This run uses the IHP SG13G2 PDK with a modified .lib file. The gates' delay, capacitance and power values were changed, so the results differ from those of the original IHP SG13G2. The other PDK files (.lef, .gds, wire RC) are unchanged.

<file path="config.mk">
export PLATFORM = ihp-sg13g2
export DESIGN_NAME = rst_sequencer_flat
export DESIGN_NICKNAME = d
export VERILOG_FILES = /design/src/rtl/rst_seq_pkg.sv /design/src/rtl/rst_sequencer_if.sv /design/src/rtl/rst_sync_chain.sv /design/src/rtl/rst_sequencer.sv /design/src/flat_wrapper.sv
export SDC_FILE = /design/constraint.sdc
export NUM_CORES = 1
export LEC_CHECK = 0
export BUFFER_PORTS_ARGS = -buffer_cell sg13g2_buf_2
export CAP_MARGIN = 20
export CORE_AREA = 30 30 93 96
export DETAILED_ROUTE_END_ITERATION = 10
export DIE_AREA = 0 0 123 126
export GPL_TIMING_DRIVEN = 0
export LIB_FILES = /design/modified/sg13g2_stdcell_typ_1p20V_25C.lib
export PLACE_DENSITY_LB_ADDON = 0.25
export SLEW_MARGIN = 20
export SYNTH_ARGS = -nofsm -noshare
export SYNTH_HDL_FRONTEND = slang
export SYNTH_SLANG_ARGS = --single-unit
</file>
<file path="constraint.sdc">
create_clock -name clk -period 1.9 [get_ports clk]
set_input_delay 0.285 -clock clk [delete_from_list [all_inputs] [get_ports clk]]
set_output_delay 0.285 -clock clk [all_outputs]
set_load 0.005 [all_outputs]
</file>
<file path="src/rtl/rst_seq_pkg.sv">
// rst_seq_pkg: shared types and constants for the reset sequencer.
//   state_t     - sequencer states (2-bit encoding)
//   MIN_*       - smallest legal values of the sequencer parameters
//   cnt_width() - width of the shared hold/soft-pulse counter
`timescale 1ns/1ps
package rst_seq_pkg;

    typedef enum logic [1:0] {
        ST_ASYNC = 2'd0,
        ST_HOLD  = 2'd1,
        ST_RUN   = 2'd2,
        ST_SOFT  = 2'd3
    } state_t;

    localparam int unsigned MIN_SYNC_STAGES     = 2;
    localparam int unsigned MIN_HOLD_CYCLES     = 1;
    localparam int unsigned MIN_SOFT_RST_CYCLES = 1;

    // The counter never has to hold more than the longer of the two
    // phases, so size it for max(hold, soft) without wrap.
    function automatic int unsigned cnt_width(input int unsigned hold_cycles,
                                              input int unsigned soft_cycles);
        int unsigned longest;
        longest = (hold_cycles > soft_cycles) ? hold_cycles : soft_cycles;
        return $clog2(longest + 1);
    endfunction

endpackage

</file>
<file path="src/rtl/rst_sequencer_if.sv">
// rst_sequencer_if: reset/status bundle between the sequencer and its user.
//   soft_rst_req  - level request for a software reset (rising edge acts)
//   async_rst_out - active-high reset for the flop stage's async input
//   sync_rst      - active-high reset for the flop stage's sync input
//   rst_done      - high while downstream logic is out of reset
// Modports: master = reset consumer / requester, slave = sequencer.
`timescale 1ns/1ps
interface rst_sequencer_if;

    logic soft_rst_req;
    logic async_rst_out;
    logic sync_rst;
    logic rst_done;

    modport master (
        output soft_rst_req,
        input  async_rst_out,
        input  sync_rst,
        input  rst_done
    );

    modport slave (
        input  soft_rst_req,
        output async_rst_out,
        output sync_rst,
        output rst_done
    );

endinterface

</file>
<file path="src/rtl/rst_sync_chain.sv">
// rst_sync_chain: reset synchronizer, asynchronous assert / synchronous
// deassert.
//   clk         - system clock
//   async_rst_n - raw active-low asynchronous reset
//   rst_sync_n  - synchronized active-low reset, rises SYNC_STAGES edges
//                 after async_rst_n goes high
`timescale 1ns/1ps
module rst_sync_chain #(
    parameter int unsigned SYNC_STAGES = 2
) (
    input  logic clk,
    input  logic async_rst_n,
    output logic rst_sync_n
);

    logic [SYNC_STAGES-1:0] chain;

    always_ff @(posedge clk or negedge async_rst_n) begin
        if (!async_rst_n) begin
            chain <= '0;
        end else begin
            chain <= {chain[SYNC_STAGES-2:0], 1'b1};
        end
    end

    assign rst_sync_n = chain[SYNC_STAGES-1];

endmodule

</file>
<file path="src/rtl/rst_sequencer.sv">
// rst_sequencer: turns a raw board reset into the async and stretched sync
// resets of the flop stage, plus a software-requested sync-reset pulse.
//   clk         - system clock
//   async_rst_n - raw active-low asynchronous reset
//   bus         - slave side of rst_sequencer_if:
//                 soft_rst_req in; async_rst_out, sync_rst, rst_done out
// Out-of-range parameters are clamped to their smallest legal values.
`timescale 1ns/1ps
module rst_sequencer
    import rst_seq_pkg::*;
#(
    parameter int unsigned SYNC_STAGES     = 2,
    parameter int unsigned HOLD_CYCLES     = 8,
    parameter int unsigned SOFT_RST_CYCLES = 4
) (
    input  logic              clk,
    input  logic              async_rst_n,
    rst_sequencer_if.slave    bus
);

    localparam int unsigned SYNC_N = (SYNC_STAGES < MIN_SYNC_STAGES) ?
                                     MIN_SYNC_STAGES : SYNC_STAGES;
    localparam int unsigned HOLD_N = (HOLD_CYCLES < MIN_HOLD_CYCLES) ?
                                     MIN_HOLD_CYCLES : HOLD_CYCLES;
    localparam int unsigned SOFT_N = (SOFT_RST_CYCLES < MIN_SOFT_RST_CYCLES) ?
                                     MIN_SOFT_RST_CYCLES : SOFT_RST_CYCLES;
    localparam int unsigned CW     = cnt_width(HOLD_N, SOFT_N);

    // ST_HOLD is entered one edge after the chain releases (see ST_ASYNC),
    // so it runs one cycle short to keep sync_rst falling after
    // E(SYNC_STAGES + HOLD_CYCLES).
    localparam logic [CW-1:0] HOLD_LAST = CW'((HOLD_N >= 2) ? HOLD_N - 2 : 0);
    localparam logic [CW-1:0] SOFT_LAST = CW'(SOFT_N - 1);

    state_t          state;
    state_t          state_next;
    logic [CW-1:0]   cnt;
    logic [CW-1:0]   cnt_next;
    logic            req_q;
    logic            sync_rst_q;
    logic            rst_done_q;
    logic            rst_sync_n;

    rst_sync_chain #(
        .SYNC_STAGES (SYNC_N)
    ) u_sync_chain (
        .clk         (clk),
        .async_rst_n (async_rst_n),
        .rst_sync_n  (rst_sync_n)
    );

    always_ff @(posedge clk or negedge async_rst_n) begin
        if (!async_rst_n) begin
            state      <= ST_ASYNC;
            cnt        <= '0;
            req_q      <= 1'b0;
            sync_rst_q <= 1'b1;
            rst_done_q <= 1'b0;
        end else begin
            state      <= state_next;
            cnt        <= cnt_next;
            req_q      <= bus.soft_rst_req;
            // Flags are registered from the next state so no input reaches
            // an output combinationally.
            sync_rst_q <= (state_next != ST_RUN);
            rst_done_q <= (state_next == ST_RUN);
        end
    end

    always_comb begin
        state_next = state;
        cnt_next   = cnt + CW'(1);
        unique case (state)
            ST_ASYNC: begin
                cnt_next = '0;
                // The chain output is seen here one edge after async_rst_out
                // has already fallen; a single-cycle hold is therefore fully
                // covered by that edge and goes straight to RUN.
                if (rst_sync_n) begin
                    state_next = (HOLD_N == 1) ? ST_RUN : ST_HOLD;
                end
            end
            ST_HOLD: begin
                if (cnt == HOLD_LAST) begin
                    state_next = ST_RUN;
                    cnt_next   = '0;
                end
            end
            ST_RUN: begin
                cnt_next = '0;
                if (bus.soft_rst_req && !req_q) begin
                    state_next = ST_SOFT;
                end
            end
            ST_SOFT: begin
                if (cnt == SOFT_LAST) begin
                    state_next = ST_RUN;
                    cnt_next   = '0;
                end
            end
            default: begin
                state_next = ST_ASYNC;
                cnt_next   = '0;
            end
        endcase
    end

    assign bus.async_rst_out = ~rst_sync_n;
    assign bus.sync_rst      = sync_rst_q;
    assign bus.rst_done      = rst_done_q;

endmodule
</file>
<file path="src/flat_wrapper.sv">
// flat-port wrapper written by rule: the top's interface ports become plain ports
module rst_sequencer_flat import rst_seq_pkg::*;
#(
    parameter int unsigned SYNC_STAGES     = 2,
    parameter int unsigned HOLD_CYCLES     = 8,
    parameter int unsigned SOFT_RST_CYCLES = 4
)
  (clk, async_rst_n, bus_soft_rst_req, bus_async_rst_out, bus_sync_rst, bus_rst_done);
  rst_sequencer_if bus_i ();
  input  logic clk;
  input  logic async_rst_n;
  input wire logic [$bits(bus_i.soft_rst_req)-1:0] bus_soft_rst_req;
  output wire logic [$bits(bus_i.async_rst_out)-1:0] bus_async_rst_out;
  output wire logic [$bits(bus_i.sync_rst)-1:0] bus_sync_rst;
  output wire logic [$bits(bus_i.rst_done)-1:0] bus_rst_done;
  assign bus_i.soft_rst_req = bus_soft_rst_req;
  assign bus_async_rst_out = bus_i.async_rst_out;
  assign bus_sync_rst = bus_i.sync_rst;
  assign bus_rst_done = bus_i.rst_done;
  rst_sequencer #(.SYNC_STAGES(SYNC_STAGES), .HOLD_CYCLES(HOLD_CYCLES), .SOFT_RST_CYCLES(SOFT_RST_CYCLES)) u_core (.clk(clk), .async_rst_n(async_rst_n), .bus(bus_i));
endmodule
</file>
<file path="ihp-sg13g2_excerpts/config.mk">
# From ihp-sg13g2/config.mk (excerpt)
# The design's config.mk overrides what is set with ?=.
export DONT_USE_CELLS += \
sg13g2_lgcp_1 \
sg13g2_sighold \
sg13g2_slgcp_1 \
sg13g2_dfrbp_2
export CORE_MARGIN ?= 17.5
export PLACE_DENSITY ?= 0.65
export MIN_ROUTING_LAYER    ?= Metal2
export MAX_ROUTING_LAYER    ?= Metal5
</file>
<file path="ihp-sg13g2_excerpts/tech.lef">
# From ihp-sg13g2/lef/sg13g2_tech.lef (excerpt)
LAYER Metal1
  TYPE ROUTING ;
  DIRECTION HORIZONTAL ;
  PITCH 0.42 ;
  WIDTH 0.16 ;
END Metal1
LAYER Metal2
  TYPE ROUTING ;
  DIRECTION VERTICAL ;
  PITCH 0.48 ;
  WIDTH 0.20 ;
END Metal2
LAYER Metal3
  TYPE ROUTING ;
  DIRECTION HORIZONTAL ;
  PITCH 0.42 ;
  WIDTH 0.20 ;
END Metal3
LAYER Metal4
  TYPE ROUTING ;
  DIRECTION VERTICAL ;
  PITCH 0.48 ;
  WIDTH 0.20 ;
END Metal4
LAYER Metal5
  TYPE ROUTING ;
  DIRECTION HORIZONTAL ;
  PITCH 0.42 ;
  WIDTH 0.20 ;
END Metal5
# From ihp-sg13g2/lef/sg13g2_stdcell.lef (excerpt)
SITE CoreSite
  CLASS CORE ;
  SIZE 0.48 BY 3.78 ;
END CoreSite
</file>
<file path="ihp-sg13g2_excerpts/setRC.tcl">
# From ihp-sg13g2/setRC.tcl (excerpt)
# kohm/um and pF/um, for estimates until the routed wires are extracted.
set_layer_rc -layer Metal2 -resistance 2.53519E-03 -capacitance 1.69121E-04
set_layer_rc -layer Metal3 -resistance 1.54329E-03 -capacitance 1.82832E-04
set_layer_rc -layer Metal4 -resistance 6.31424E-04 -capacitance 1.66454E-04
set_layer_rc -layer Metal5 -resistance 6.84051E-04 -capacitance 8.57431E-05
set_wire_rc -signal -resistance 2.07259E-03 -capacitance 1.73072E-04
set_wire_rc -clock -resistance 2.48603E-03 -capacitance 1.44812E-04
</file>
<file path="ihp-sg13g2_excerpts/modified/cells.lib">
/* Modified .lib (not the original IHP SG13G2 values) */
/* Excerpt of the modified library that the flow read. It holds, for a selection of cell families,
   the type with the most total area after synthesis (run 1). Some cells of the worst setup path
   after synthesis (run 1) are included. Some of that path's arcs have their delay table, with only
   the index points near the path's slews and loads. Of an arc's conditions, only those that set its
   delay on the path are kept. The other tables are samples, cut to their first index points.
   Everything else is left out. */
/* /design/modified/sg13g2_stdcell_typ_1p20V_25C.lib (modified) */
library (sg13g2_stdcell_typ_1p20V_25C) {
  delay_model : table_lookup;
  capacitive_load_unit (1,pf);
  leakage_power_unit : "1pW";
  time_unit : "1ns";
  voltage_unit : "1V";
  nom_voltage : 1.2;
  power_lut_template (POWER_7x7ds1) {
    variable_1 : input_transition_time;
    variable_2 : total_output_net_capacitance;
  }
  lu_table_template (TIMING_DELAY_7x7ds1) {
    variable_1 : input_net_transition;
    variable_2 : total_output_net_capacitance;
  }
  power_lut_template (passive_POWER_7x1ds1) {
    variable_1 : input_transition_time;
  }
  cell (sg13g2_a21o_1) {
    area : 12.7008;
    cell_leakage_power : 115.556;
    pin (X) {
      direction : "output";
      function : "((A1*A2)+B1)";
      max_capacitance : 0.3;
      timing () {
        related_pin : "A2";
        timing_sense : positive_unate;
        timing_type : combinational;
        when : "!B1";
        cell_rise (TIMING_DELAY_7x7ds1) {
          index_1 ("0.0186, 0.0966, 0.174");
          index_2 ("0.001, 0.0234");
          values ( \
            "0.132965, 0.243786", \
            "0.18512, 0.296608", \
            "0.223208, 0.336415" \
          );
        }
      }
    }
    pin (A1) {
      direction : "input";
      capacitance : 0.00312522;
    }
    pin (A2) {
      direction : "input";
      capacitance : 0.00322844;
    }
    pin (B1) {
      direction : "input";
      capacitance : 0.00302637;
    }
  }
  cell (sg13g2_and2_1) {
    area : 9.072;
    pin (X) {
      direction : "output";
      function : "(A*B)";
      max_capacitance : 0.3;
      timing () {
        related_pin : "B";
        timing_sense : positive_unate;
        timing_type : combinational;
        cell_rise (TIMING_DELAY_7x7ds1) {
          index_1 ("0.0186, 0.0966");
          index_2 ("0.001, 0.0234");
          values ( \
            "0.111966, 0.220737", \
            "0.160816, 0.270834" \
          );
        }
      }
    }
    pin (A) {
      direction : "input";
      capacitance : 0.00256799;
    }
    pin (B) {
      direction : "input";
      capacitance : 0.00256148;
    }
  }
  cell (sg13g2_and3_1) {
    area : 12.7008;
    cell_leakage_power : 133.462;
    pin (X) {
      direction : "output";
      function : "(A*B*C)";
      max_capacitance : 0.3;
    }
    pin (A) {
      direction : "input";
      capacitance : 0.00256108;
    }
    pin (B) {
      direction : "input";
      capacitance : 0.00253955;
    }
    pin (C) {
      direction : "input";
      capacitance : 0.0025477;
    }
  }
  cell (sg13g2_dfrbpq_1) {
    area : 48.9888;
    cell_leakage_power : 382.887;
    pin (Q) {
      direction : "output";
      function : "IQ";
      max_capacitance : 0.3;
      timing () {
        related_pin : "CLK";
        timing_sense : non_unate;
        timing_type : rising_edge;
        cell_rise (TIMING_DELAY_7x7ds1) {
          index_1 ("0.0186, 0.0966");
          index_2 ("0.001, 0.0234");
          values ( \
            "0.131302, 0.186107", \
            "0.162862, 0.21815" \
          );
        }
      }
    }
    pin (CLK) {
      direction : "input";
      capacitance : 0.00304665;
      internal_power () {
        rise_power (passive_POWER_7x1ds1) {
          index_1 ("0.0186, 0.0966");
          values ( \
            "0.0140294, 0.0135388" \
          );
        }
      }
    }
    pin (D) {
      direction : "input";
      capacitance : 0.00156158;
    }
    pin (RESET_B) {
      direction : "input";
      capacitance : 0.00559533;
    }
    ff (IQ,IQN) {
      clear : "RESET_B'";
      clocked_on : "CLK";
      next_state : "D";
    }
  }
  cell (sg13g2_inv_1) {
    area : 5.4432;
    cell_leakage_power : 53.5527;
    pin (Y) {
      direction : "output";
      function : "!(A)";
      max_capacitance : 0.3;
      timing () {
        related_pin : "A";
        timing_sense : negative_unate;
        timing_type : combinational;
        cell_rise (TIMING_DELAY_7x7ds1) {
          index_1 ("0.0186, 0.0966");
          index_2 ("0.001, 0.0234, 0.039");
          values ( \
            "0.0275567, 0.113762, 0.171704", \
            "0.0533768, 0.170688, 0.230938" \
          );
        }
      }
      internal_power () {
        related_pin : "A";
        rise_power (POWER_7x7ds1) {
          index_1 ("0.0186, 0.0966, 0.174");
          index_2 ("0.001, 0.0234");
          values ( \
            "0.00170057, 0.00218683", \
            "0.00170007, 0.00191615", \
            "0.00190557, 0.00185377" \
          );
        }
      }
    }
    pin (A) {
      direction : "input";
      capacitance : 0.00309685;
    }
  }
  cell (sg13g2_mux2_1) {
    area : 18.144;
    cell_leakage_power : 285.753;
    pin (X) {
      direction : "output";
      function : "(!S*A0)+(S*A1)";
      max_capacitance : 0.3;
      timing () {
        related_pin : "A0";
        timing_sense : positive_unate;
        timing_type : combinational;
        cell_rise (TIMING_DELAY_7x7ds1) {
          index_1 ("0.0186, 0.0966");
          index_2 ("0.001, 0.0234, 0.039");
          values ( \
            "0.0660981, 0.125182, 0.16232", \
            "0.0958103, 0.155173, 0.192392" \
          );
        }
      }
    }
    pin (A0) {
      direction : "input";
      capacitance : 0.00264152;
    }
    pin (A1) {
      direction : "input";
      capacitance : 0.00274038;
    }
    pin (S) {
      direction : "input";
      capacitance : 0.00479779;
    }
  }
  cell (sg13g2_nand2b_1) {
    area : 9.072;
    cell_leakage_power : 132.477;
    pin (Y) {
      direction : "output";
      function : "!(!A_N*B)";
      max_capacitance : 0.3;
      timing () {
        related_pin : "A_N";
        timing_sense : positive_unate;
        timing_type : combinational;
        cell_rise (TIMING_DELAY_7x7ds1) {
          index_1 ("0.0186, 0.0966");
          index_2 ("0.001, 0.0234, 0.039");
          values ( \
            "0.0526108, 0.118739, 0.162695", \
            "0.0862955, 0.153, 0.197145" \
          );
        }
      }
      internal_power () {
        related_pin : "B";
        rise_power (POWER_7x7ds1) {
          index_1 ("0.0186, 0.0966, 0.174");
          index_2 ("0.001, 0.0234, 0.039");
          values ( \
            "0.00317784, 0.00341601, 0.00337526", \
            "0.00295281, 0.00321084, 0.00324842", \
            "0.00315563, 0.00311699, 0.00317391" \
          );
        }
      }
    }
    pin (A_N) {
      direction : "input";
      capacitance : 0.00221976;
    }
    pin (B) {
      direction : "input";
      capacitance : 0.00299512;
    }
  }
  cell (sg13g2_nor2b_2) {
    area : 12.7008;
    pin (Y) {
      direction : "output";
      function : "!(A+!B_N)";
      max_capacitance : 0.6;
      timing () {
        related_pin : "B_N";
        timing_sense : positive_unate;
        timing_type : combinational;
        cell_rise (TIMING_DELAY_7x7ds1) {
          index_1 ("0.0186, 0.0966");
          index_2 ("0.001, 0.0468");
          values ( \
            "0.127263, 0.346651", \
            "0.188866, 0.408446" \
          );
        }
      }
    }
    pin (A) {
      direction : "input";
      capacitance : 0.00691941;
    }
    pin (B_N) {
      direction : "input";
      capacitance : 0.00327017;
    }
  }
  cell (sg13g2_nor3_1) {
    area : 9.072;
    cell_leakage_power : 147.38;
    pin (Y) {
      direction : "output";
      function : "!(A+B+C)";
      max_capacitance : 0.3;
    }
    pin (A) {
      direction : "input";
      capacitance : 0.0036734;
    }
    pin (B) {
      direction : "input";
      capacitance : 0.00368716;
    }
    pin (C) {
      direction : "input";
      capacitance : 0.00353649;
    }
  }
  cell (sg13g2_o21ai_1) {
    area : 9.072;
    cell_leakage_power : 124.107;
    pin (Y) {
      direction : "output";
      function : "!((A1+A2)*B1)";
      max_capacitance : 0.3;
      timing () {
        related_pin : "A1";
        timing_sense : negative_unate;
        timing_type : combinational;
        cell_rise (TIMING_DELAY_7x7ds1) {
          index_1 ("0.0186, 0.0966, 0.174");
          index_2 ("0.001, 0.0234, 0.039");
          values ( \
            "0.102936, 0.344386, 0.509715", \
            "0.146836, 0.394289, 0.560055", \
            "0.175381, 0.436998, 0.60337" \
          );
        }
      }
    }
    pin (A1) {
      direction : "input";
      capacitance : 0.00465274;
    }
    pin (A2) {
      direction : "input";
      capacitance : 0.00461003;
    }
    pin (B1) {
      direction : "input";
      capacitance : 0.00442929;
    }
  }
  cell (sg13g2_tiehi) {
    area : 7.2576;
    cell_leakage_power : 66.776;
    pin (L_HI) {
      direction : "output";
      function : "1";
    }
  }
  cell (sg13g2_xor2_1) {
    area : 14.5152;
    cell_leakage_power : 177.424;
    pin (X) {
      direction : "output";
      function : "(A^B)";
      max_capacitance : 0.3;
      timing () {
        related_pin : "A";
        timing_sense : non_unate;
        timing_type : combinational;
        cell_rise (TIMING_DELAY_7x7ds1) {
          index_1 ("0.0186, 0.0966");
          index_2 ("0.001, 0.0234");
          values ( \
            "0.0645988, 0.209734", \
            "0.0960736, 0.246144" \
          );
        }
      }
    }
    pin (A) {
      direction : "input";
      capacitance : 0.0064347;
    }
    pin (B) {
      direction : "input";
      capacitance : 0.00575188;
    }
  }
}
</file>
(results with the modified .lib)
=== The excerpt's cells in the synthesized netlist (run 1) ===
{| class="wikitable"
|+ Cells by type
! cell type !! number !! area (um^2)
|-
| dfrbpq_1 || 11 || 538.9
|-
| nand2b_1 || 5 || 45.4
|-
| inv_1 || 6 || 32.7
|-
| o21ai_1 || 3 || 27.2
|-
| a21o_1 || 2 || 25.4
|-
| mux2_1 || 1 || 18.1
|-
| nor3_1 || 2 || 18.1
|-
| xor2_1 || 1 || 14.5
|-
| and3_1 || 1 || 12.7
|-
| nor2b_2 || 1 || 12.7
|-
| and2_1 || 1 || 9.1
|-
| tiehi || 1 || 7.3
|-
| types not in the excerpt (9) || 11 || 107.0
|-
| total || 46 || 869.1
|}

=== Worst setup path after synthesis (run 1), arc by arc ===
OpenSTA, ideal clock, no wires.

* Kind: register to register
* Clock arrival at the launching flip-flop: 0.0000 ns

{| class="wikitable"
|+ Arcs
! cell type !! pins !! transitions !! input transition (ns) !! output load (pF) !! arc delay (ns)
|-
| dfrbpq_1 || CLK to Q || rise to rise || 0.0000 || 0.0154 || 0.1590
|-
| nor2b_2 || B_N to Y || rise to rise || 0.0610 || 0.0057 || 0.1833
|-
| and2_1 || B to X || rise to rise || 0.0848 || 0.0102 || 0.1984
|-
| a21o_1 || A2 to X || rise to rise || 0.0872 || 0.0016 || 0.1816
|}

* Data arrival time: 0.7223 ns
* Required time: 1.7962 ns
* Path slack: 1.0739 ns

(results with the modified .lib)
==> metrics, run 1 <==
Hold Crit Depth 0; yosys warns 1; count of final max-slew check failures 0; top cells by count, synth 11 x dfrbpq_1, 6 x inv_1, 5 x nand2b_1; post-layout min period 930 ps; Worst Hold End u_core.u_sync_chain.chain[1]; Mapped Nets 49; num rows 17; leading area contributor after synthesis dfrbpq_1; Cell Area, Synth 869 µm²; Max Clock Freq 1080 MHz; CP Cell Sequence nor2b_2 > and2_1 > a21o_1; RSZ-0062 raised after global routing no; I/O pins 6; htree depth 1; Sink Count 11; DR DRC count 0; number of diodes 0; wire per inst 22.4 µm; setup_tns 0 ps; CTS tree built; sequential-to-total area share from yosys stat 62.0%; Main synth FF type dfrbpq_1; final hold violation count 0; Final setup viols 0; Critical Path AT 990 ps; Die Ht 126 µm; worst vdd ir 0.00155 V; Pre-Repair DR Iteration Count 2; max-fanout violation count 0; Port Buf Inserts 5; vias in the first global route 330; Leak 0.219 µW; first-pass GRT wire length 1970 µm; largest net degree at the start of global routing 9; Power Density 746 nW/µm²; via count 319; Layout Area Growth over Synthesis 9.81%; Yosys reg bits 11; Setup Fix Bufs, Post-CTS 0; Hold Slack 169 ps; CP max-delay cell and2_1; Total Routed Length 1260 µm; clock root buffer buf_2; Setup crit end kind register; GP Congestion 0.465; Clock Skew 4.00 ps; status finished, final reports clean; GRT Util Overall 1.24%; Avg Inst Size Synth 18.9 µm²; initial antenna violation count 0; Startpoint Class register; Initial Util 21.7%; Hold Crit Class register to register; Final HPWL DP 943 µm; Worst Path Max Fanout 5; cell with the most instances after synthesis dfrbpq_1; worst reg2reg path depth 3; Crit path largest cell delay 220 ps; # hold bufs at CTS 0; Antenna Nets Post-Route 0; Final Cycle Share 48.9%; min-delay src u_core.u_sync_chain.chain[0]; slack of the worst reg-to-reg path 970 ps; Worst EP required 1960 ps; initial detailed-routing violation count 24; Max-cap violations 0; die width 123 µm; Core Box Area 4010 µm²; FF-to-FF End u_core.bus.rst_done; critical path class register to register; Taps Inserted 0; total CTS buffers 3; actual slew at the worst max-slew pin 248 ps; post-synth top area share 62.0%; post_cts resized 0; Mapped Cells 46; Remaining Overflow, GRT 0; reg2reg start u_core.cnt[1]; final net count 60; synth unique cells 21; clk slew on worst S/H paths 70 ps; Slew HR 90.1%; DR vias/cell 5.70; worst skew pair latency 160 ps; top cells by area, synth dfrbpq_1 62%, nand2b_1 5.2%, inv_1 3.8%; share of cells above drive strength 1 16.1%; die area 15500 µm²; maximum clock insertion buffer count 2
==> worst max-delay path: cells and delay by family (launching register included) <==
kind               cells  cell delay [ps]
AOI/OAI and AO/OA      1              200
and+or+nand+nor        2              420
DFF                    1              200
==> sequential cells by signal (all words and copies together), names as in the netlist <==
name / cells
u_core.bus.rst_done: 1
u_core.bus.sync_rst: 1
u_core.cnt: 4
u_core.req_q: 1
u_core.state: 2
u_core.u_sync_chain.chain: 2
==> final cells by class <==
class	instances	area, µm²
Tie cell	1	7.26
Sequential cell	11	539
Inverter	6	32.7
Clock inverter	1	5.44
Timing Repair Buffer	6	52.6
Clock buffer	3	27.2
Multi-Input combinational cell	28	290
Fill cell	283	3060
==> power by group <==
part / total [µW] / internal, µW / switching (µW)
combinational: 127 / 71.0 / 55.9
sequential: 496 / 472 / 24.1
clock: 89.1 / 37.9 / 51.1
total: 712 / 581 / 131
==> per-layer routing <==
layer	track usage (%)	vias to the layer above	routed length (µm)
Metal1	-	182	-
Metal2	3.70	137	786
Metal3	1.53	0	471
Metal4	0	0	0
Metal5	0	-	0
==> metrics by stage <==
step / total power, µW / area, µm² / util [%] / std cells / worst slack [ps]
CTS: 718 / 954 / 23.8 / 56 / 963
global placement: 631 / 914 / 22.8 / 51 / 994
finish: 712 / 954 / 23.8 / 56 / 970
global route: 740 / 954 / 23.8 / 56 / 897
floorplan: 593 / 869 / - / 46 / 1070
detailed placement: 632 / 922 / 23.0 / 52 / 995
==> logic make-up after synthesis <==
| family | synth area share (%) |
|---|---|
| multiplexers | 2.09 |
| AND/OR/NAND/NOR | 19.6 |
| other | 0.835 |
| XOR/XNOR | 1.67 |
| AO/OA/AOI/OAI | 10.0 |
| buffers and inverters | 3.76 |
| flip-flops | 62.0 |
==> placed cells by master (no fill, tap or decap) <==
cell type | Yosys | final
dfrbpq_1 | 11 | 11
buf_2 | 0 | 8
inv_1 | 6 | 7
nand2b_1 | 5 | 5
o21ai_1 | 3 | 3
nor3_1 | 2 | 2
nand3_1 | 2 | 2
nor2_1 | 2 | 2
a21o_1 | 2 | 2
xor2_1 | 1 | 1
nand3b_1 | 1 | 1
nor2b_2 | 1 | 1
and2_1 | 1 | 1
and3_1 | 1 | 1
a221oi_1 | 1 | 1
nand4_1 | 1 | 1
nor2b_1 | 1 | 1
nand2_1 | 1 | 1
a21oi_1 | 1 | 1
mux2_1 | 1 | 1
a22oi_1 | 1 | 1
buf_1 | 0 | 1
tiehi | 1 | 1
==> how the worst max path moves through the flow <==
| stage | to | start | cells past startpoint |
|---|---|---|---|
| after global routing | u_core.bus.rst_done | u_core.cnt[1] | 3 |
| after CTS | u_core.bus.rst_done | u_core.cnt[0] | 3 |
| after floorplan | u_core.bus.rst_done | u_core.cnt[1] | 3 |
| after global placement | u_core.bus.rst_done | u_core.cnt[0] | 3 |
| final | u_core.bus.rst_done | u_core.cnt[1] | 3 |
| after detailed placement | u_core.bus.rst_done | u_core.cnt[0] | 3 |
Power figures use the tool's default switching activity.
==> run 2: changes to the inputs <==
==> constraint.sdc (replaced) <==
create_clock -name clk -period 0.8 [get_ports clk]
set_input_delay 0.12 -clock clk [delete_from_list [all_inputs] [get_ports clk]]
set_output_delay 0.12 -clock clk [all_outputs]
set_load 0.005 [all_outputs]
(results with the modified .lib)
==> metrics, run 2 (same netlist as run 1, synthesis figures left out) <==
status finished with violations; failing checks setup timing; number of diodes 0; Pre-Repair DR Iteration Count 2; DR WL Metal3 691 µm; via count 354; Core Box Area 4010 µm²; vias in the first global route 380; critical path class register to register; DR DRC count 0; cell area after layout 1040 µm²; Sink Count 11; final net count 67; Taps Inserted 0; share of cells above drive strength 1 36.5%; RSZ-0062 raised after global routing yes; Worst Path Max Fanout 3; dpl cell area 925 µm²; Slew HR 90.3%; setup ws final -29.6 ps; die area 15500 µm²; Setup crit end kind register; htree depth 1; Initial Util 21.7%; worst vdd ir 0.00727 V; I/O pins 6; Die Ht 126 µm; Place WS -97.5 ps; initial antenna violation count 0; Max Clock Freq 1210 MHz; maximum clock insertion buffer count 2; Largest register FFs 4; wire per inst 23.0 µm; Filler Cells Inserted 282; count of final max-slew check failures 0; Clock Skew 4.47 ps; clk slew on worst S/H paths 70 ps; Startpoint Class register; Hold Crit Class input port to register; Worst EP required 860 ps; # hold bufs at CTS 0; total power draw 1820 µW; largest net degree at the start of global routing 9; DR vias/cell 5.62; post-layout min period 830 ps; final hold violation count 0; wire length on Metal2 758 µm; total CTS buffers 3; Layout Area Growth over Synthesis 19.8%; die width 123 µm; Hold Slack 41.0 ps; highest-count cells in the layout ignoring fill and taps 11 x buf_2, 6 x dfrbpq_1, 5 x inv_1, 5 x buf_1, 5 x dfrbpq_2; Critical Path AT 890 ps; Largest regs u_core.cnt x4, u_core.state x2, u_core.u_sync_chain.chain x2; num rows 17; Port Buf Inserts 5; GP Congestion 0.483; actual slew at the worst max-slew pin 244 ps; CTS tree built; Remaining Overflow, GRT 0; Max-cap violations 0; commonest non-fill, non-tap cell in the layout buf_2; Finished Core Util 26.0%; Final setup viols 2; first-pass GRT wire length 2300 µm; Final Cycle Share 104%; initial detailed-routing violation count 42; clock root buffer buf_2; WL Metal4 2 µm; Antenna Nets Post-Route 0; Leak 0.215 µW; Power Density 1750 nW/µm²; max-fanout violation count 0; Total Routed Length 1450 µm; Most flops, register u_core.cnt; GRT Util Overall 1.38%; worst skew pair latency 160 ps
[run 2: stage by stage]
stage                     setup TNS (ps)  std cells
after global placement              -326         51
after global routing                -218         63
after CTS                           -117         58
final                              -56.2         63
after detailed placement            -256         52
after floorplan                    -16.8         46
[run 2: report_power, final]
part | internal (µW) | switching (µW) | total (µW)
logic | 242 | 179 | 422
registers | 1130 | 50.6 | 1180
clock network | 90.0 | 124 | 214
[run 2: path summary, 6_finish.rpt]
path                                                    from                      endpoint  slack [ps]  cells after the start
worst min register to register  u_core.u_sync_chain.chain[0]  u_core.u_sync_chain.chain[1]         160                      0
max in group asynchronous                        async_rst_n           u_core.bus.sync_rst         370                      2
worst min-delay path                        bus_soft_rst_req                  u_core.req_q          40                      1
min in group asynchronous                        async_rst_n               u_core.state[1]         130                      1
worst max-delay path                           u_core.cnt[1]           u_core.bus.rst_done         -30                      3
worst max register to register                 u_core.cnt[1]           u_core.bus.rst_done         -30                      3
[run 2: cell type report]
type	instances	area, µm²	area share (%)
Clock buffer	3	27.2	2.61
Clock inverter	1	5.44	0.523
Inverter	6	36.3	3.48
Multi-Input combinational cell	28	308	29.6
Sequential cell	11	548	52.6
Tie cell	1	7.26	0.697
Timing Repair Buffer	13	109	10.5
[run 2: worst max-delay path, cell delays in order (launching register included)]
cell      delay (ps)
dfrbpq_2         170
nor2b_2          170
and2_2           210
a21o_1           180
[run 2: timing repair]
| action | in CTS | in global routing |
|---|---|---|
| pin swaps | 4 | 6 |
| setup endpoints to repair | 4 | 6 |
| setup buffers | 2 | 5 |
| gates resized for setup | 3 | 8 |
| cloned | 0 | 0 |
[run 2: layer usage]
| metal | share of wire (%) | global-route usage [%] | vias to the layer above |
|---|---|---|---|
| Metal1 | - | - | 195 |
| Metal2 | 52 | 3.50 | 157 |
| Metal3 | 48 | 2.18 | 2 |
| Metal4 | 0.14 | 0 | 0 |
| Metal5 | 0 | 0 | - |
